This run uses the ASAP7 PDK with modified .lib files. The gates' delay, capacitance and power values were changed, so the results differ from those of the original ASAP7. The other PDK files (.lef, .gds, wire RC) are unchanged.

===== src/rtl/spi_shift_engine.sv =====
// SPI shift engine: one parallel word out, one parallel word in, a bit at a time.
// Latency: load->first serial bit 1 cycle; each accepted shift updates outputs 1 cycle later.
// Flow control: none; shift pulses are ignored while idle, and load always wins.
//
// Ports:
//   clk, rst          - clock; asynchronous active-low reset
//   parallel_in, load - word to transmit and its start strobe
//   shift, serial_in  - advance by one bit, with the received bit sampled on the same edge
//   serial_out        - current transmit bit (registered)
//   parallel_out      - live view of the shift register, holding the received word when done
//   busy, done        - transfer in progress; one-cycle completion pulse
//   bit_cnt           - shifts completed in the current transfer
module spi_shift_engine #(
   parameter int WIDTH     = 8,    // 2..32
   parameter bit MSB_FIRST = 1'b0,
   localparam int CW       = $clog2(WIDTH + 1)
) (
   input  logic             clk,
   input  logic             rst,
   input  logic [WIDTH-1:0] parallel_in,
   input  logic             load,
   input  logic             shift,
   input  logic             serial_in,
   output logic             serial_out,
   output logic [WIDTH-1:0] parallel_out,
   output logic             busy,
   output logic             done,
   output logic [CW-1:0]    bit_cnt
);

   typedef enum logic {IDLE = 1'b0, XFER = 1'b1} state_t;

   localparam logic [CW-1:0] LAST_BIT = CW'(WIDTH - 1);

   state_t           state;
   logic [WIDTH-1:0] data;

   // The register itself is the output; there is no path from any input to it.
   assign parallel_out = data;

   always_ff @(posedge clk or negedge rst) begin
      if (!rst) begin
         state      <= IDLE;
         data       <= '0;
         serial_out <= 1'b0;
         busy       <= 1'b0;
         done       <= 1'b0;
         bit_cnt    <= '0;
      end else begin
         done <= 1'b0;
         if (load) begin
            // Load wins over a simultaneous shift, and it also aborts a running transfer.
            state      <= XFER;
            data       <= parallel_in;
            bit_cnt    <= '0;
            busy       <= 1'b1;
            serial_out <= MSB_FIRST ? parallel_in[WIDTH-1] : parallel_in[0];
         end else if (shift && state == XFER) begin
            // serial_out takes the bit that becomes the new leading edge of the word.
            // It is read from the old data so that it stays registered.
            if (MSB_FIRST) begin
               data       <= {data[WIDTH-2:0], serial_in};
               serial_out <= data[WIDTH-2];
            end else begin
               data       <= {serial_in, data[WIDTH-1:1]};
               serial_out <= data[1];
            end
            if (bit_cnt == LAST_BIT) begin
               state   <= IDLE;
               busy    <= 1'b0;
               bit_cnt <= '0;
               done    <= 1'b1;
            end else begin
               bit_cnt <= bit_cnt + CW'(1);
            end
         end
      end
   end

endmodule


===== config.mk =====
export PLATFORM = asap7
export DESIGN_NAME = spi_shift_engine
export DESIGN_NICKNAME = d
export VERILOG_FILES = /design/src/rtl/spi_shift_engine.sv
export SDC_FILE = /design/constraint.sdc
export NUM_CORES = 1
export LEC_CHECK = 0
export ABC_AREA = 1
export BUFFER_PORTS_ARGS = -buffer_cell BUFx4_ASAP7_75t_R
export CAP_MARGIN = 5
export CORE_MARGIN = 1
export CORE_UTILIZATION = 55
export CORNER = TC
export DETAILED_ROUTE_END_ITERATION = 8
export PLACE_DENSITY = 0.8
export SYNTH_ARGS = -nofsm -noshare
export SYNTH_HDL_FRONTEND = slang
export SYNTH_SLANG_ARGS = --single-unit
export TC_NLDM_LIB_FILES = /design/modified/asap7sc7p5t_AO_RVT_TT_nldm_211120.lib /design/modified/asap7sc7p5t_INVBUF_RVT_TT_nldm_220122.lib /design/modified/asap7sc7p5t_OA_RVT_TT_nldm_211120.lib /design/modified/asap7sc7p5t_SIMPLE_RVT_TT_nldm_211120.lib /design/modified/asap7sc7p5t_SEQ_RVT_TT_nldm_220123.lib

===== constraint.sdc =====
# times in ps, capacitances in fF
create_clock -name clk -period 220 [get_ports clk]
set_input_delay 44 -clock clk [delete_from_list [all_inputs] [get_ports clk]]
set_output_delay 44 -clock clk [all_outputs]
set_load 0.5 [all_outputs]

===== asap7_excerpts/config.mk =====
# Some lines of asap7/config.mk
# A value set with ?= is a default, which the design's own settings replace.
export DONT_USE_CELLS          = *x1p*_ASAP7* *xp*_ASAP7*
export DONT_USE_CELLS          += SDF* ICG*
export PLACE_DENSITY ?= 0.60
export MIN_ROUTING_LAYER       ?= M2
export MIN_CLK_ROUTING_LAYER   ?= M4
export MAX_ROUTING_LAYER       ?= M7

===== asap7_excerpts/tech.lef =====
# Some lines of asap7/lef/asap7_tech_1x_201209.lef
LAYER M1
  TYPE ROUTING ;
  DIRECTION VERTICAL ;
  PITCH 0.036 ;
  WIDTH 0.018 ;
END M1
LAYER M2
  TYPE ROUTING ;
  DIRECTION HORIZONTAL ;
  WIDTH 0.018 ;
  PITCH 0.045 0.036 ;
END M2
LAYER M3
  TYPE ROUTING ;
  DIRECTION VERTICAL ;
  PITCH 0.036 ;
  WIDTH 0.018 ;
END M3
LAYER M4
  TYPE ROUTING ;
  DIRECTION HORIZONTAL ;
  PITCH 0.048 ;
  WIDTH 0.024 ;
END M4
LAYER M5
  TYPE ROUTING ;
  DIRECTION VERTICAL ;
  PITCH 0.048 ;
  WIDTH 0.024 ;
END M5
LAYER M6
  TYPE ROUTING ;
  DIRECTION HORIZONTAL ;
  PITCH 0.064 ;
  WIDTH 0.032 ;
END M6
LAYER M7
  TYPE ROUTING ;
  DIRECTION VERTICAL ;
  PITCH 0.064 ;
  WIDTH 0.032 ;
  TYPE ROUTING ;
  DIRECTION VERTICAL ;
END M7
# Some lines of asap7/lef/asap7sc7p5t_28_R_1x_220121a.lef
SITE asap7sc7p5t
  CLASS CORE ;
  SIZE 0.054 BY 0.270 ;
END asap7sc7p5t

===== asap7_excerpts/setRC.tcl =====
# Some lines of asap7/setRC.tcl
# Resistance in kohm and capacitance in fF, per um of wire. Final timing uses extracted values instead.
set_layer_rc -layer M2 -resistance 4.62311E-02 -capacitance 1.84542E-01
set_layer_rc -layer M3 -resistance 3.63251E-02 -capacitance 1.53955E-01
set_layer_rc -layer M4 -resistance 2.03083E-02 -capacitance 1.89434E-01
set_layer_rc -layer M5 -resistance 1.93005E-02 -capacitance 1.71593E-01
set_layer_rc -layer M6 -resistance 1.18619E-02 -capacitance 1.76146E-01
set_layer_rc -layer M7 -resistance 1.25311E-02 -capacitance 1.47030E-01
set_wire_rc -signal -resistance 3.23151E-02 -capacitance 1.73323E-01
set_wire_rc -clock -resistance 5.13971E-02 -capacitance 1.44549E-01

===== asap7_excerpts/modified/cells.lib =====
/* modified .lib (not the original values) */
/* Excerpt of the modified library that the flow read. It holds, for a selection of cell families,
   the type with the most instances after synthesis of run 1. Some cells of the worst setup path
   after layout of run 1 are included. Delay tables are given for some arcs of that path, cut to the
   rows and columns near its slews and loads. Further tables are examples, with their first few
   index points only. Units and nominal conditions, the same in each file, are given once. Other
   cells, attributes and tables are omitted. */
/* /design/modified/asap7sc7p5t_AO_RVT_TT_nldm_211120.lib (modified) */
library (asap7sc7p5t_AO_RVT_TT_nldm_211120) {
  delay_model : table_lookup;
  capacitive_load_unit (1,ff);
  leakage_power_unit : "1pW";
  time_unit : "1ps";
  voltage_unit : "1V";
  nom_voltage : 0.7;
  lu_table_template (delay_template_7x7_x1) {
    variable_1 : input_net_transition;
    variable_2 : total_output_net_capacitance;
  }
  cell (AOI21x1_ASAP7_75t_R) {
    area : 0.11664;
    leakage_power () {
      value : 144.733;
    }
    pin (Y) {
      direction : output;
      function : "(!A1 * !B) + (!A2 * !B)";
      timing () {
        related_pin : "A1";
        timing_sense : negative_unate;
        timing_type : combinational;
        cell_rise (delay_template_7x7_x1) {
          index_1 ("5, 10, 20");
          index_2 ("0.36, 0.72, 1.44");
          values ( \
            "9.12863, 10.8358, 14.1161", \
            "10.522, 12.213, 15.5129", \
            "12.6011, 14.6367, 18.3038" \
          );
        }
      }
    }
    pin (A1) {
      direction : input;
      capacitance : 1.05689;
    }
    pin (A2) {
      direction : input;
      capacitance : 0.915125;
    }
    pin (B) {
      direction : input;
      capacitance : 1.07765;
    }
  }
}
/* /design/modified/asap7sc7p5t_INVBUF_RVT_TT_nldm_220122.lib (modified) */
library (asap7sc7p5t_INVBUF_RVT_TT_nldm_211120) {
  lu_table_template (delay_template_7x7_x1) {
    variable_1 : input_net_transition;
    variable_2 : total_output_net_capacitance;
  }
  cell (BUFx12f_ASAP7_75t_R) {
    area : 0.26244;
    leakage_power () {
      value : 1678.02;
    }
    pin (Y) {
      direction : output;
      function : "A";
    }
    pin (A) {
      direction : input;
      capacitance : 2.55374;
    }
  }
  cell (BUFx4_ASAP7_75t_R) {
    area : 0.10206;
    pin (Y) {
      direction : output;
      function : "A";
      timing () {
        related_pin : "A";
        timing_sense : positive_unate;
        timing_type : combinational;
        cell_rise (delay_template_7x7_x1) {
          index_1 ("20, 40, 80");
          index_2 ("2.88, 5.76");
          values ( \
            "23.7612, 26.884", \
            "29.2007, 32.3239", \
            "37.4485, 40.729" \
          );
        }
      }
    }
    pin (A) {
      direction : input;
      capacitance : 0.587239;
    }
  }
  cell (INVx1_ASAP7_75t_R) {
    area : 0.04374;
    leakage_power () {
      value : 53.2052;
    }
    pin (Y) {
      direction : output;
      function : "!A";
      timing () {
        related_pin : "A";
        timing_sense : negative_unate;
        timing_type : combinational;
        cell_rise (delay_template_7x7_x1) {
          index_1 ("20, 40, 80");
          index_2 ("1.44, 2.88, 5.76");
          values ( \
            "17.4062, 24.1276, 37.0016", \
            "23.5964, 32.1892, 45.5566", \
            "32.0606, 44.1644, 61.9243" \
          );
        }
      }
    }
    pin (A) {
      direction : input;
      capacitance : 0.495942;
    }
  }
}
/* /design/modified/asap7sc7p5t_OA_RVT_TT_nldm_211120.lib (modified) */
library (asap7sc7p5t_OA_RVT_TT_nldm_211120) {
  lu_table_template (delay_template_7x7_x1) {
    variable_1 : input_net_transition;
    variable_2 : total_output_net_capacitance;
  }
  power_lut_template (power_template_7x7_x1) {
    variable_1 : input_transition_time;
    variable_2 : total_output_net_capacitance;
  }
  cell (OAI21x1_ASAP7_75t_R) {
    area : 0.11664;
    leakage_power () {
      value : 222.735;
    }
    pin (Y) {
      direction : output;
      function : "(!A1 * !A2) + (!B)";
      timing () {
        related_pin : "A1";
        timing_sense : negative_unate;
        timing_type : combinational;
        cell_rise (delay_template_7x7_x1) {
          index_1 ("5, 10");
          index_2 ("0.72, 1.44");
          values ( \
            "10.2283, 13.0496", \
            "11.7301, 14.5797" \
          );
        }
      }
      internal_power () {
        related_pin : "B";
        when : "(!A1 * A2)";
        rise_power (power_template_7x7_x1) {
          index_1 ("5, 10, 20");
          index_2 ("0.72, 1.44");
          values ( \
            "0.319615, 0.323048", \
            "0.310305, 0.316522", \
            "0.30626, 0.308077" \
          );
        }
      }
    }
    pin (A1) {
      direction : input;
      capacitance : 1.13465;
    }
    pin (A2) {
      direction : input;
      capacitance : 0.971547;
    }
    pin (B) {
      direction : input;
      capacitance : 1.2757;
    }
  }
}
/* /design/modified/asap7sc7p5t_SIMPLE_RVT_TT_nldm_211120.lib (modified) */
library (asap7sc7p5t_SIMPLE_RVT_TT_nldm_211120) {
  lu_table_template (delay_template_7x7_x1) {
    variable_1 : input_net_transition;
    variable_2 : total_output_net_capacitance;
  }
  power_lut_template (power_template_7x7_x1) {
    variable_1 : input_transition_time;
    variable_2 : total_output_net_capacitance;
  }
  cell (NAND2x1_ASAP7_75t_R) {
    area : 0.08748;
    leakage_power () {
      value : 181.559;
    }
    pin (Y) {
      direction : output;
      function : "(!A) + (!B)";
      timing () {
        related_pin : "A";
        timing_sense : negative_unate;
        timing_type : combinational;
        cell_rise (delay_template_7x7_x1) {
          index_1 ("5, 10");
          index_2 ("0.72, 1.44, 2.88");
          values ( \
            "8.92431, 11.4735, 16.4456", \
            "10.3995, 13.0324, 17.9879" \
          );
        }
      }
    }
    pin (A) {
      direction : input;
      capacitance : 0.960478;
    }
    pin (B) {
      direction : input;
      capacitance : 0.960621;
    }
  }
  cell (NOR2x1_ASAP7_75t_R) {
    area : 0.08748;
    leakage_power () {
      value : 127.197;
    }
    pin (Y) {
      direction : output;
      function : "(!A * !B)";
      timing () {
        related_pin : "A";
        timing_sense : negative_unate;
        timing_type : combinational;
        cell_rise (delay_template_7x7_x1) {
          index_1 ("5, 10, 20");
          index_2 ("0.72, 1.44, 2.88");
          values ( \
            "8.35653, 10.8827, 15.8593", \
            "9.71036, 12.2565, 17.2589", \
            "11.8598, 14.693, 19.7223" \
          );
        }
      }
      internal_power () {
        related_pin : "B";
        rise_power (power_template_7x7_x1) {
          index_1 ("5, 10");
          index_2 ("0.72, 1.44");
          values ( \
            "0.180184, 0.183715", \
            "0.174472, 0.179905" \
          );
        }
      }
    }
    pin (A) {
      direction : input;
      capacitance : 0.791074;
    }
    pin (B) {
      direction : input;
      capacitance : 0.803572;
    }
  }
  cell (TIEHIx1_ASAP7_75t_R) {
    area : 0.04374;
    leakage_power () {
      value : 1.26264;
    }
    pin (H) {
      direction : output;
      function : "1";
    }
  }
}
/* /design/modified/asap7sc7p5t_SEQ_RVT_TT_nldm_220123.lib (modified) */
library (asap7sc7p5t_SEQ_RVT_TT_nldm_220123) {
  lu_table_template (delay_template_7x7) {
    variable_1 : input_net_transition;
    variable_2 : total_output_net_capacitance;
  }
  power_lut_template (passive_power_template_7x1) {
    variable_1 : input_transition_time;
  }
  cell (DFFASRHQNx1_ASAP7_75t_R) {
    area : 0.37908;
    leakage_power () {
      value : 302.983;
    }
    pin (QN) {
      direction : output;
      function : "IQN";
      timing () {
        related_pin : "CLK";
        timing_sense : non_unate;
        timing_type : rising_edge;
        cell_fall (delay_template_7x7) {
          index_1 ("20, 40");
          index_2 ("0.72, 1.44, 2.88, 5.76");
          values ( \
            "35.5788, 39.1945, 44.8298, 53.1574", \
            "39.0868, 42.7068, 48.3438, 56.6738" \
          );
        }
      }
    }
    pin (CLK) {
      direction : input;
      capacitance : 0.481415;
      internal_power () {
        when : "(!D * !RESETN * !SETN * !QN)";
        rise_power (passive_power_template_7x1) {
          index_1 ("5, 10, 20");
          values ( \
            "0.285705, 0.282596, 0.277374" \
          );
        }
      }
    }
    pin (D) {
      direction : input;
      capacitance : 0.584146;
    }
    pin (RESETN) {
      direction : input;
      capacitance : 0.769382;
    }
    pin (SETN) {
      direction : input;
      capacitance : 1.12263;
    }
    ff (IQN,IQNN) {
      clear : "!SETN";
      clocked_on : "CLK";
      next_state : "!D";
      preset : "!RESETN";
    }
  }
}

Results with the modified .lib:
**Word level (Yosys, flattened, before mapping)**

Index checks and enable logic that the tools add are counted.
Widths: inputs -> output; s select.

- Output and inout port bits: 15
- Logic and storage cells: 24
- Register bits after elaboration: 15

- Multiplexer cells: 13
- Reduce and logical (&&, ||, !) cells: 4
- Eq/ne operators: 1
- $add $sub $neg: 1

Operators with widths:

| cell | count |
|---|---|
| $mux 8 | 2 |
| $mux 4 | 3 |
| $mux 1 | 8 |
| $add 4x1->4 const B | 1 |
| $eq 4x3->1 const B | 1 |
| $reduce_bool 2->1 | 2 |
| $reduce_and 2->1 | 1 |
| $logic_and 1x1->1 | 1 |

**Logic depth before layout (Yosys ltp)**

Gate-level depths: netlist of run 1.

- Depth in word-level cells: 4
- Mapped depth: 6
- Depth with buffers taken out: 5

**Least setup slack after synthesis of run 1**

No wires, ideal clock.

- Kind: in2reg
- From: input load
- To: register data[0] (netlist: parallel_out[0])
- Path buffers: 2
- Arrival: 117.6 ps
- Slack: 88.4 ps
- Stages on the path: 4
- Path through: BUFx4f -> BUFx6f -> OA21x2 -> OAI21x1

- Longest elaborated chain between the ends: 1
- Elaborated cells between the ends (all ways): 2
- Those cells by class: mux (1); reduce/logical (1)

Ends and longest elaborated chain:

| what | line | text |
|---|---|---|
| start: declaration | 21 | `input logic load,` |
| $mux 8 or $reduce_bool 2->1 (tied branches) | - |  |
| end signal: assignment | 54 | `data <= parallel_in;` |
| end signal: assignment | 62 | `data <= {data[WIDTH-2:0], serial_in};` |
| end signal: assignment | 65 | `data <= {serial_in, data[WIDTH-1:1]};` |
| end: declaration | 36 | `logic [WIDTH-1:0] data;` |

Several ways; a longest one is shown, not always the timed one.
A chain may end at the register's enable or synchronous reset.

**Worst setup path in the final report of run 1**

- From: register bit_cnt[1]
- To: output bit_cnt[1]

RTL lines:

| what | line | text |
|---|---|---|
| start: declaration | 28 | `output logic [CW-1:0] bit_cnt` |
| start signal: assignment | 74 | `bit_cnt <= bit_cnt + CW'(1);` |

No word-level cell between the ends.

**Use of the excerpt's cells after synthesis of run 1**

Instances and area:

| cell type | count | area of all instances (µm²) |
|---|---|---|
| DFFASRHQNx1 | 14 | 5.307 |
| NOR2x1 | 12 | 1.050 |
| INVx1 | 12 | 0.525 |
| OAI21x1 | 10 | 1.166 |
| NAND2x1 | 10 | 0.875 |
| AOI21x1 | 6 | 0.700 |
| BUFx12f | 1 | 0.262 |
| TIEHIx1 | 1 | 0.044 |
| other types (12) | 21 | 2.537 |
| total | 87 | 12.466 |

**Slew, load and delay along the final worst setup path of run 1**

Loads are pin plus wire capacitance. Wire resistance can move a delay away from a plain table lookup.

- Kind: reg2out
- Clock arrival at the launching flip-flop: 34.6 ps

Arcs:

| cell type | timing arc | edges | input wire delay (ps) | slew at the input (ps) | fanout | load capacitance (fF) | cell delay (ps) |
|---|---|---|---|---|---|---|---|
| DFFASRHQNx1 | CLK -> QN | rise -> fall | 0.0 | 21.3 | 3 | 2.25 | 42.6 |
| INVx1 | A -> Y | fall -> rise | 0.1 | 21.2 | 3 | 2.54 | 23.0 |
| BUFx4 | A -> Y | rise -> rise | 0.2 | 31.0 | 1 | 0.66 | 24.4 |

- Arrival: 124.8 ps
- Required time: 176.0 ps
- Slack: 51.2 ps

Results with the modified .lib:
==> results.tsv, run 1 <==
stage	metric	value	unit
sta	relSlewSlack	72.4	%
synthesis	synth_area_leaders	DFFASRHQNx1 43%, OAI21x1 9.4%, NOR2x1 8.4%, NAND2x1 7.0%, AOI21x1 5.6%	
synthesis	netlist_instances	87	
clock_network	cts_max_path_buffers	2	
drt	wl_per_cell	1.25	um
sta	drv_slew	0	
pwr	seqPwrFrac	46.3	%
run_status	status	complete, no violations	
hold_path	min_path_type	primary input to async pin	
sta	hold_viol	0	
sta	tightest_slew	88.2	ps
clock_network	clkTransAtPathRegs	21	ps
global_routing	grt_pass1_wl	355	um
worst_setup_path	critPathRequiredTime	176	ps
synthesis	ys_types	20	
clock_network	clk_latency	35	ps
global_routing	m4_usage	2.69	%
synthesis	synth_compound_area_share	17.4	%
pwr	p_sw	55.1	uW
clock_network	postCtsHoldBufs	0	
floorplan	dieWidth	6.76	um
placed_design	hpwl	169	um
floorplan	dieArea	45.7	um2
pwr	ir_drop	4250	uV
pwr	swShare	36.4	%
flow_run	cap_violations	0	
sta	finalSetupViolCount	0	
floorplan	placementRows	17	
sta	holdWs	14.6	ps
drt	drt_iter0_drc	20	
clock_network	numCtsBuffers	3	
synthesis	synth_comb_area_leader	simple AND/OR/NAND/NOR gates	
worst_setup_path	cp-end-kind	primary output	
clock_network	cts_tree	built	
pwr	p_clk_share	24.0	%
synthesis	synth_warnings	1	
sta	fin_skew	2.91	ps
cells_and_area	antennaDiodeCount	0	
floorplan	initial_core_util	57.8	%
synthesis	synth_area	12.5	um2
worst_setup_path	arrival	125	ps
global_routing	grt_pass1_vias	865	
floorplan	io_pins	28	
floorplan	fp.dieH	6.76	um
placed_design	io_buffers	27	
sta	period_minus_slack	169	ps
cells_and_area	areaGrowthSynthToFinish	32.0	%
sta	fmax	5.92	GHz
sta	period_share	76.7	%
worst_setup_path	crit_type	flop to primary output	
clock_network	cts_sinks	14	
clock_network	h-tree-depth	1	
drt	drc	0	
worst_setup_path	reg2reg_depth	4	
global_routing	grt_overflow_total	0	
global_routing	gr-usage-m2	13.1	%
worst_setup_path	startpoint_type	flop	
pwr	intPower	96.3	uW
placed_design	gp_congestion	0.507	
synthesis	netlist.area_leader.share	42.6	%
drt	drt-pass1-iter-count	2	
synthesis	ys_seq_area_share	42.6	%
clock_network	postCtsSetupBuffers	0	
drt	drtAntennaViolNets	0	
clock_network	cts_resized	0	
sta	rsz0062_at_grt	false	
global_routing	grt_start_max_net_pins	21	
floorplan	coreArea	21.6	um2
drt	via_count	829	
worst_setup_path	critPathMaxFanout	3	
synthesis	synth_adder_area_share	0	%
pwr	combinationalPowerShare	29.7	%
synthesis	synth_xor_area_share	0	%
pwr	p_leak	18.2	nW
synthesis	yosys.area_share.simple	27.5	%
clock_network	root_buffer	BUFx2	
worst_setup_path	r2r_setup_slack	71	ps
cells_and_area	fin_nets	141	
drt	wirelength	201	um
global_routing	groute.usage.overall	6.32	%
global_routing	grt.busiest_layer	M2	
cells_and_area	drive_above_1_share	36.2	%
drt	vias_per_cell	5.15	
global_routing	globalRoutem3Util	12.5	%
synthesis	yosysTopAreaCell	DFFASRHQNx1	
synthesis	ys_ff_latch	14	
pwr	cellPowerDensity	9200	nW/um2
sta	tns	0	ps
synthesis	postSynthAreaPerCell	0.143	um2
layout make-up:
cell class | instances | area (um2)
clock buffers | 3 | 0.219
clock inverters | 1 | 0.0583
fillers | 109 | 5.10
inverters | 18 | 0.919
multi-input cells | 50 | 5.60
flip-flops and latches | 14 | 5.31
well taps | 34 | 0.991
tie cells | 14 | 0.612
repair buffers | 27 | 2.76
routing by layer:
metal  routed length (um)  vias up  share of wire (%)
M4                     19       20                9.5
M6                      0        0                  0
M7                      0        -                  0
M2                     70      441                 35
M3                     99       43                 49
M1                      -      325                  -
M5                     12        0                6.0
through the flow:
stage               std cells  worst slack, ps  area (um2)  power (mW)  utilization, %
detailed placement        157             44.2        16.2       0.117            75.1
global route              161             45.2        16.5       0.158            76.3
CTS                       161             50.5        16.5       0.153            76.3
floorplan                 100             88.4        13.0       0.101               -
finish                    161             51.2        16.5       0.151            76.3
global placement          157             46.0        16.2       0.117            75.1
sequential cells by signal, indices dropped and copies added (netlist names):
signal / flops
bit_cnt: 4
parallel_out: 8
done: 1
state: 1
cell usage after synthesis (all sizes together):
library cell	number
AOI21	6
NOR2	15
NAND3	1
NOR3	3
OAI21	10
INV	18
DFFASRHQN	14
BUF	4
TIEHI	1
OA21	3
NAND2	12
logic make-up (layout without fill, tap and decap cells):
logic type | Yosys count | in the layout
simple gates | 31 | 31
buf+inv | 22 | 49
compound gates | 19 | 19
flops | 14 | 14
other cells | 1 | 14
power by group through the flow:
stage / clock, mW / combinational [mW] / sequential [mW]
after floorplan: 0 / 0.0301 / 0.0712
after global placement: 0 / 0.0449 / 0.0717
after detailed placement: 0 / 0.0454 / 0.0718
after CTS: 0.0369 / 0.0455 / 0.0702
after global routing: 0.0393 / 0.0479 / 0.0705
final: 0.0363 / 0.0449 / 0.0702
final timing paths:
path                                        startpoint                     endpoint
worst max-delay path            bit_cnt[1]$_DFFE_PN0P_                   bit_cnt[1]
worst min-delay path                               rst       bit_cnt[0]$_DFFE_PN0P_
worst max register to register       state$_DFFE_PN0P_  parallel_out[5]$_DFFE_PN0P_
worst min register to register  bit_cnt[3]$_DFFE_PN0P_       bit_cnt[3]$_DFFE_PN0P_
max in group asynchronous                          rst       bit_cnt[2]$_DFFE_PN0P_
min in group clk                        parallel_in[4]  parallel_out[4]$_DFFE_PN0P_
cell usage in the layout (no fill, tap or decap), types with 2 or more instances in the layout:
| cell | instances |
|---|---|
| AOI21x1 | 6 |
| BUFx2 | 3 |
| BUFx4 | 27 |
| DFFASRHQNx1 | 14 |
| INVx1 | 12 |
| INVx2 | 5 |
| NAND2x1 | 10 |
| NAND2x2 | 2 |
| NOR2x1 | 12 |
| NOR2x2 | 3 |
| NOR3x1 | 2 |
| OA21x2 | 3 |
| OAI21x1 | 10 |
| TIEHIx1 | 14 |
worst max-delay path, cell delays in order, from the launching register on:
cell	delay, ps
DFFASRHQNx1	43
INVx1	23
BUFx4	24
No activity file was read; power rests on OpenSTA's default activity.
==> run 2, diff against run 1 <==
--- a/config.mk
+++ b/config.mk
@@ -9,10 +9,10 @@
 export BUFFER_PORTS_ARGS = -buffer_cell BUFx4_ASAP7_75t_R
 export CAP_MARGIN = 5
 export CORE_MARGIN = 1
-export CORE_UTILIZATION = 55
+export CORE_UTILIZATION = 47
 export CORNER = TC
 export DETAILED_ROUTE_END_ITERATION = 8
-export PLACE_DENSITY = 0.8
+export PLACE_DENSITY = 0.73
 export SYNTH_ARGS = -nofsm -noshare
 export SYNTH_HDL_FRONTEND = slang
 export SYNTH_SLANG_ARGS = --single-unit
==> constraint.sdc (replaced) <==
# times in ps, capacitances in fF
create_clock -name clk -period 145 [get_ports clk]
set_input_delay 29 -clock clk [delete_from_list [all_inputs] [get_ports clk]]
set_output_delay 29 -clock clk [all_outputs]
set_load 0.5 [all_outputs]
Results with the modified .lib:
==> run 2 against run 1 <==
Net effect: global-route usage shrank 0.79 points; combinational power grew 71%; wire length up 8.0%; non-clock buffer count rose by 12; power grew 58%; clock-buffer cell count unchanged; sequential cell count unchanged.
==> results.tsv, run 2 (synthesized netlist as in run 1, its figures left out) <==
stage	metric	value	unit
run_status	status	complete, no violations	
cells_and_area	fin_nets	153	
worst_setup_path	cp-end-kind	primary output	
drt	drc	0	
global_routing	grt_start_max_net_pins	15	
sta	finalSetupViolCount	0	
worst_setup_path	arrival	113	ps
cells_and_area	drive_above_1_share	47.5	%
pwr	intPower	152	uW
floorplan	fp.dieH	7.15	um
cells_and_area	final_util	72.3	%
pwr	total_power	240	uW
floorplan	io_pins	28	
clock_network	h-tree-depth	1	
drt	drtAntennaViolNets	0	
pwr	p_leak	22.5	nW
worst_setup_path	critPathSlowestCell	DFFASRHQNx1	
sta	relSlewSlack	86.8	%
pwr	seqPwrFrac	44.9	%
clock_network	numCtsBuffers	3	
sta	drv_slew	0	
worst_setup_path	crit_type	flop to primary output	
cells_and_area	final_design_area_no_fill	17.8	um2
worst_setup_path	startpoint_type	flop	
clock_network	cts_sinks	14	
sta	tns	0	ps
placed_design	hpwl	172	um
pwr	cellPowerDensity	13400	nW/um2
clock_network	root_buffer	BUFx2	
clock_network	clk_latency	35	ps
drt	via_count	865	
floorplan	initial_core_util	50.5	%
drt	wl_per_cell	1.24	um
drt	drt_iter0_drc	21	
floorplan	placementRows	18	
clock_network	clkTransAtPathRegs	23	ps
cells_and_area	n_fill_cell	138	
pwr	ir_drop	5950	uV
sta	period_minus_slack	142	ps
placed_design	gp_congestion	0.482	
global_routing	groute.usage.overall	5.53	%
floorplan	dieWidth	7.15	um
worst_setup_path	critical_path_buf_inv_count	2	
worst_setup_path	critPathMaxFanout	3	
pwr	swShare	36.7	%
drt	vias_per_cell	4.94	
clock_network	cts_tree	built	
worst_setup_path	critPathRequiredTime	116	ps
worst_setup_path	worst-path-stages	2	
sta	hold_viol	0	
worst_setup_path	critPathMaxStageDelay	46	ps
global_routing	grt_pass1_wl	351	um
drt	drt-pass1-iter-count	3	
sta	period_share	97.6	%
pwr	combinationalPowerShare	31.9	%
sta	fin_skew	2.65	ps
cells_and_area	seq_area	5.31	um2
worst_setup_path	cp_top_family	flip-flops	
hold_path	min_path_type	primary input to async pin	
cells_and_area	largest_reg_flops	8	
clock_network	cts_max_path_buffers	2	
cells_and_area	areaGrowthSynthToFinish	43.2	%
placed_design	place_inst	163	
cells_and_area	final_common_cell	BUFx4	
floorplan	dieArea	51.1	um2
pwr	p_clk_share	23.2	%
placed_design	placed_area	16.7	um2
placed_design	io_buffers	27	
drt	wirelength	217	um
pwr	p_sw	88.0	uW
global_routing	grt_pass1_vias	863	
global_routing	grt_overflow_total	0	
cells_and_area	stdcell_count	175	
sta	tightest_slew	42.3	ps
floorplan	coreArea	24.7	um2
worst_setup_path	reg2reg_depth	6	
flow_run	cap_violations	0	
cells_and_area	multi_input_area	5.60	um2
cells_and_area	antennaDiodeCount	0	
sta	fmax	7.07	GHz
cells_and_area	mostFrequentLayoutCells	24 x BUFx4, 14 x DFFASRHQNx1, 14 x TIEHIx1	
worst_setup_path	crit_chain	INVx3 > BUFx4f	
-- run 2: cell types whose count changed in the layout (fill, tap and decap cells not counted), sizes merged --
cell / previous run / this run
BUF: 30 / 42
-- run 2: metrics by stage --
stage          hold WS [ps]  setup slack, ps
6_report               12.2             3.47
5_1_grt                12.4           -0.489
4_1_cts               0.807            0.680
3_5_place_dp           40.1             2.68
3_3_place_gp           40.2             4.94
2_1_floorplan          15.9             15.9
-- run 2: repair_timing --
item | in CTS | in global routing
setup buffers | 2 | 5
endpoints found under the hold margin | 0 | 5
endpoints found under the setup margin | 3 | 12
hold buffers | 0 | 1
gates resized for setup | 2 | 10
-- run 2: worst register-to-register path, stage delays in order, from the launching register on --
cell         delay (ps)
DFFASRHQNx1          42
BUFx3                20
NOR2x2               12
NOR2x2               11
BUFx6f               21
NAND2x1              18
OAI21x1              12
-- run 2: worst paths after layout --
check	startpoint	end	slack (ps)
setup / recovery	bit_cnt[1]$_DFFE_PN0P_	bit_cnt[1]	3
hold / removal	rst	parallel_out[6]$_DFFE_PN0P_	12
setup reg to reg	state$_DFFE_PN0P_	parallel_out[5]$_DFFE_PN0P_	5
hold reg to reg	bit_cnt[3]$_DFFE_PN0P_	bit_cnt[3]$_DFFE_PN0P_	40
max in group asynchronous	rst	parallel_out[2]$_DFFE_PN0P_	120
min in group clk	parallel_in[5]	parallel_out[5]$_DFFE_PN0P_	25
-- run 2: per-layer routing --
metal  GRT usage [%]  routed length [um]
M7                 0                   0
M6                 0                   0
M5              3.04                  14
M4              2.15                  19
M3              11.0                 109
M2              11.0                  73
-- run 2: final cells by class --
| type | instances | share of cell area (%) |
|---|---|---|
| Inverter | 18 | 5.88 |
| Sequential cell | 14 | 29.7 |
| Tie cell | 14 | 3.43 |
| Tap cell | 36 | 5.88 |
| Clock inverter | 1 | 0.327 |
| Timing Repair Buffer | 39 | 22.1 |
| Multi-Input combinational cell | 50 | 31.4 |
| Clock buffer | 3 | 1.23 |
-- run 2: power by group through the flow --
stage | Sequential [mW] | Clock (mW) | Combinational [mW]
after global placement | 0.109 | 0 | 0.0710
after global routing | 0.108 | 0.0604 | 0.0809
after CTS | 0.107 | 0.0557 | 0.0729
final | 0.108 | 0.0557 | 0.0766
after floorplan | 0.108 | 0 | 0.0456
after detailed placement | 0.109 | 0 | 0.0716
==> run 3, diff against run 2 <==
--- a/config.mk
+++ b/config.mk
@@ -6,7 +6,7 @@
 export NUM_CORES = 1
 export LEC_CHECK = 0
 export ABC_AREA = 1
-export BUFFER_PORTS_ARGS = -buffer_cell BUFx4_ASAP7_75t_R
+export BUFFER_PORTS_ARGS = -buffer_cell BUFx2_ASAP7_75t_R
 export CAP_MARGIN = 5
 export CORE_MARGIN = 1
 export CORE_UTILIZATION = 47
Results with the modified .lib:
==> run 3 against run 2 <==
Net effect: clock-buffer cell count did not move; utilization fell by 5.2 points; sequential power barely moved; largest power group unchanged; final cell count fell by 2.9%.
==> results.tsv, run 3 (synthesized netlist as in run 1, its figures left out) <==
stage	metric	value	unit
floorplan	placementRows	18	
drt	via_count	848	
worst_setup_path	timing.rr.end	parallel_out[5]$_DFFE_PN0P_	
worst_setup_path	critPathRequiredTime	116	ps
pwr	cellPowerDensity	13800	nW/um2
cells_and_area	areaGrowthSynthToFinish	32.9	%
floorplan	fp.dieH	7.15	um
clock_network	clkTransAtPathRegs	23	ps
sta	tns	0	ps
placed_design	gp_congestion	0.480	
placed_design	dp_slack	9.48	ps
worst_setup_path	critPathMaxStageDelay	40	ps
global_routing	grt_overflow_total	0	
clock_network	h-tree-depth	1	
clock_network	root_buffer	BUFx2	
worst_setup_path	critPathMaxFanout	2	
sta	holdWs	0.879	ps
cells_and_area	fin_nets	148	
global_routing	grt_start_max_net_pins	15	
sta	period_share	97.6	%
sta	drv_slew	0	
clock_network	cts_tree	built	
floorplan	io_pins	28	
drt	drc	0	
drt	drt-pass1-iter-count	2	
global_routing	grt_pass1_wl	373	um
sta	fmax	7.07	GHz
clock_network	cts_max_path_buffers	2	
clock_network	numCtsBuffers	3	
worst_setup_path	crit_type	flop to primary output	
floorplan	initial_core_util	50.5	%
sta	period_minus_slack	141	ps
cells_and_area	largest_reg_flops	8	
worst_setup_path	r2r-start	state$_DFFE_PN0P_	
cells_and_area	multi_input_area	5.60	um2
drt	drtAntennaViolNets	0	
floorplan	dieArea	51.1	um2
clock_network	postCtsHoldBufs	0	
clock_network	cts_sinks	14	
sta	relSlewSlack	83.0	%
cells_and_area	final_common_cell	BUFx2	
cells_and_area	seq_area	5.31	um2
worst_setup_path	crit_chain	INVx1 > BUFx2	
sta	setup_ws	3.53	ps
worst_setup_path	reg2reg_depth	6	
worst_setup_path	r2r_setup_slack	12	ps
sta	tightest_slew	54.3	ps
run_status	status	complete, no violations	
clock_network	clk_latency	34	ps
global_routing	groute.usage.overall	5.94	%
sta	rsz0062_at_grt	false	
sta	hold_viol	0	
pwr	ir_drop	4800	uV
drt	wl_per_cell	1.29	um
hold_path	min_path_type	primary input to async pin	
cells_and_area	n_fill_cell	135	
cells_and_area	drive_above_1_share	41.0	%
sta	fin_skew	1.38	ps
worst_setup_path	arrival	112	ps
placed_design	hpwl	185	um
flow_run	cap_violations	0	
worst_setup_path	critPathSlowestCell	DFFASRHQNx1	
global_routing	grt_pass1_vias	855	
drt	drt_iter0_drc	2	
drt	wirelength	219	um
placed_design	io_buffers	27	
worst_setup_path	cp-end-kind	primary output	
sta	finalSetupViolCount	0	
pwr	p_leak	17.7	nW
worst_setup_path	startpoint_type	flop	
cells_and_area	mostFrequentLayoutCells	30 x BUFx2, 14 x DFFASRHQNx1, 14 x TIEHIx1	
floorplan	dieWidth	7.15	um
drt	vias_per_cell	4.99	
floorplan	coreArea	24.7	um2
cells_and_area	antennaDiodeCount	0	
-- run 3: per-stage QoR --
step                util, %  power [mW]  instance area [um2]  std cells
global placement       64.8       0.173                 16.0        163
CTS                    66.3       0.228                 16.4        168
finish                 67.1       0.229                 16.6        170
detailed placement     64.8       0.174                 16.0        163
global route           67.1       0.238                 16.6        170
floorplan                 -       0.154                 13.0        100
-- run 3: layer usage --
metal / wire length, um / up-vias / global-route usage (%) / share of wire, %
M1: - / 339 / - / -
M3: 113 / 48 / 11.6 / 52
M2: 76 / 442 / 12.0 / 35
M6: 0 / 0 / 0 / 0
M7: 0 / - / 0 / 0
M4: 17 / 19 / 2.48 / 7.8
M5: 12 / 0 / 3.21 / 5.5
-- run 3: cell type report --
type / count / share of cell area (%)
clock buffers: 3 / 1.32
repair buffers: 34 / 16.6
multi-input cells: 50 / 33.8
clock inverters: 1 / 0.352
well taps: 36 / 6.34
tie cells: 14 / 3.70
flip-flops and latches: 14 / 32.0
inverters: 18 / 5.81
-- run 3: timing repair --
item / 4_1_cts / 5_1_grt
setup buffers: 1 / 2
setup endpoints to repair: 2 / 3
gates resized for setup: 1 / 2
-- run 3: worst max-delay path by stage --
stage                                     start                     endpoint  slack, ps  depth (start not counted)
floorplan                     state$_DFFE_PN0P_  parallel_out[6]$_DFFE_PN0P_         16                          5
global placement                          shift  parallel_out[5]$_DFFE_PN0P_         12                          7
detailed placement                        shift  parallel_out[7]$_DFFE_PN0P_          9                          7
CTS                      bit_cnt[1]$_DFFE_PN0P_                   bit_cnt[1]          1                          2
global route        parallel_out[4]$_DFFE_PN0P_              parallel_out[4]        0.1                          2
finish              parallel_out[4]$_DFFE_PN0P_              parallel_out[4]          4                          2
-- run 3: power breakdown --
| group | total (mW) | switching, mW | internal [mW] | leakage, nW |
|---|---|---|---|---|
| clock | 0.0556 | 0.0392 | 0.0164 | 0.473 |
| sequential | 0.107 | 0.00645 | 0.100 | 2.42 |
| combinational | 0.0666 | 0.0406 | 0.0260 | 14.8 |
-- run 3: critical path, delay by kind of cell (launching register included) --
kind / cells / cell delay (ps)
DFF: 1 / 40
buffers and inverters: 2 / 37
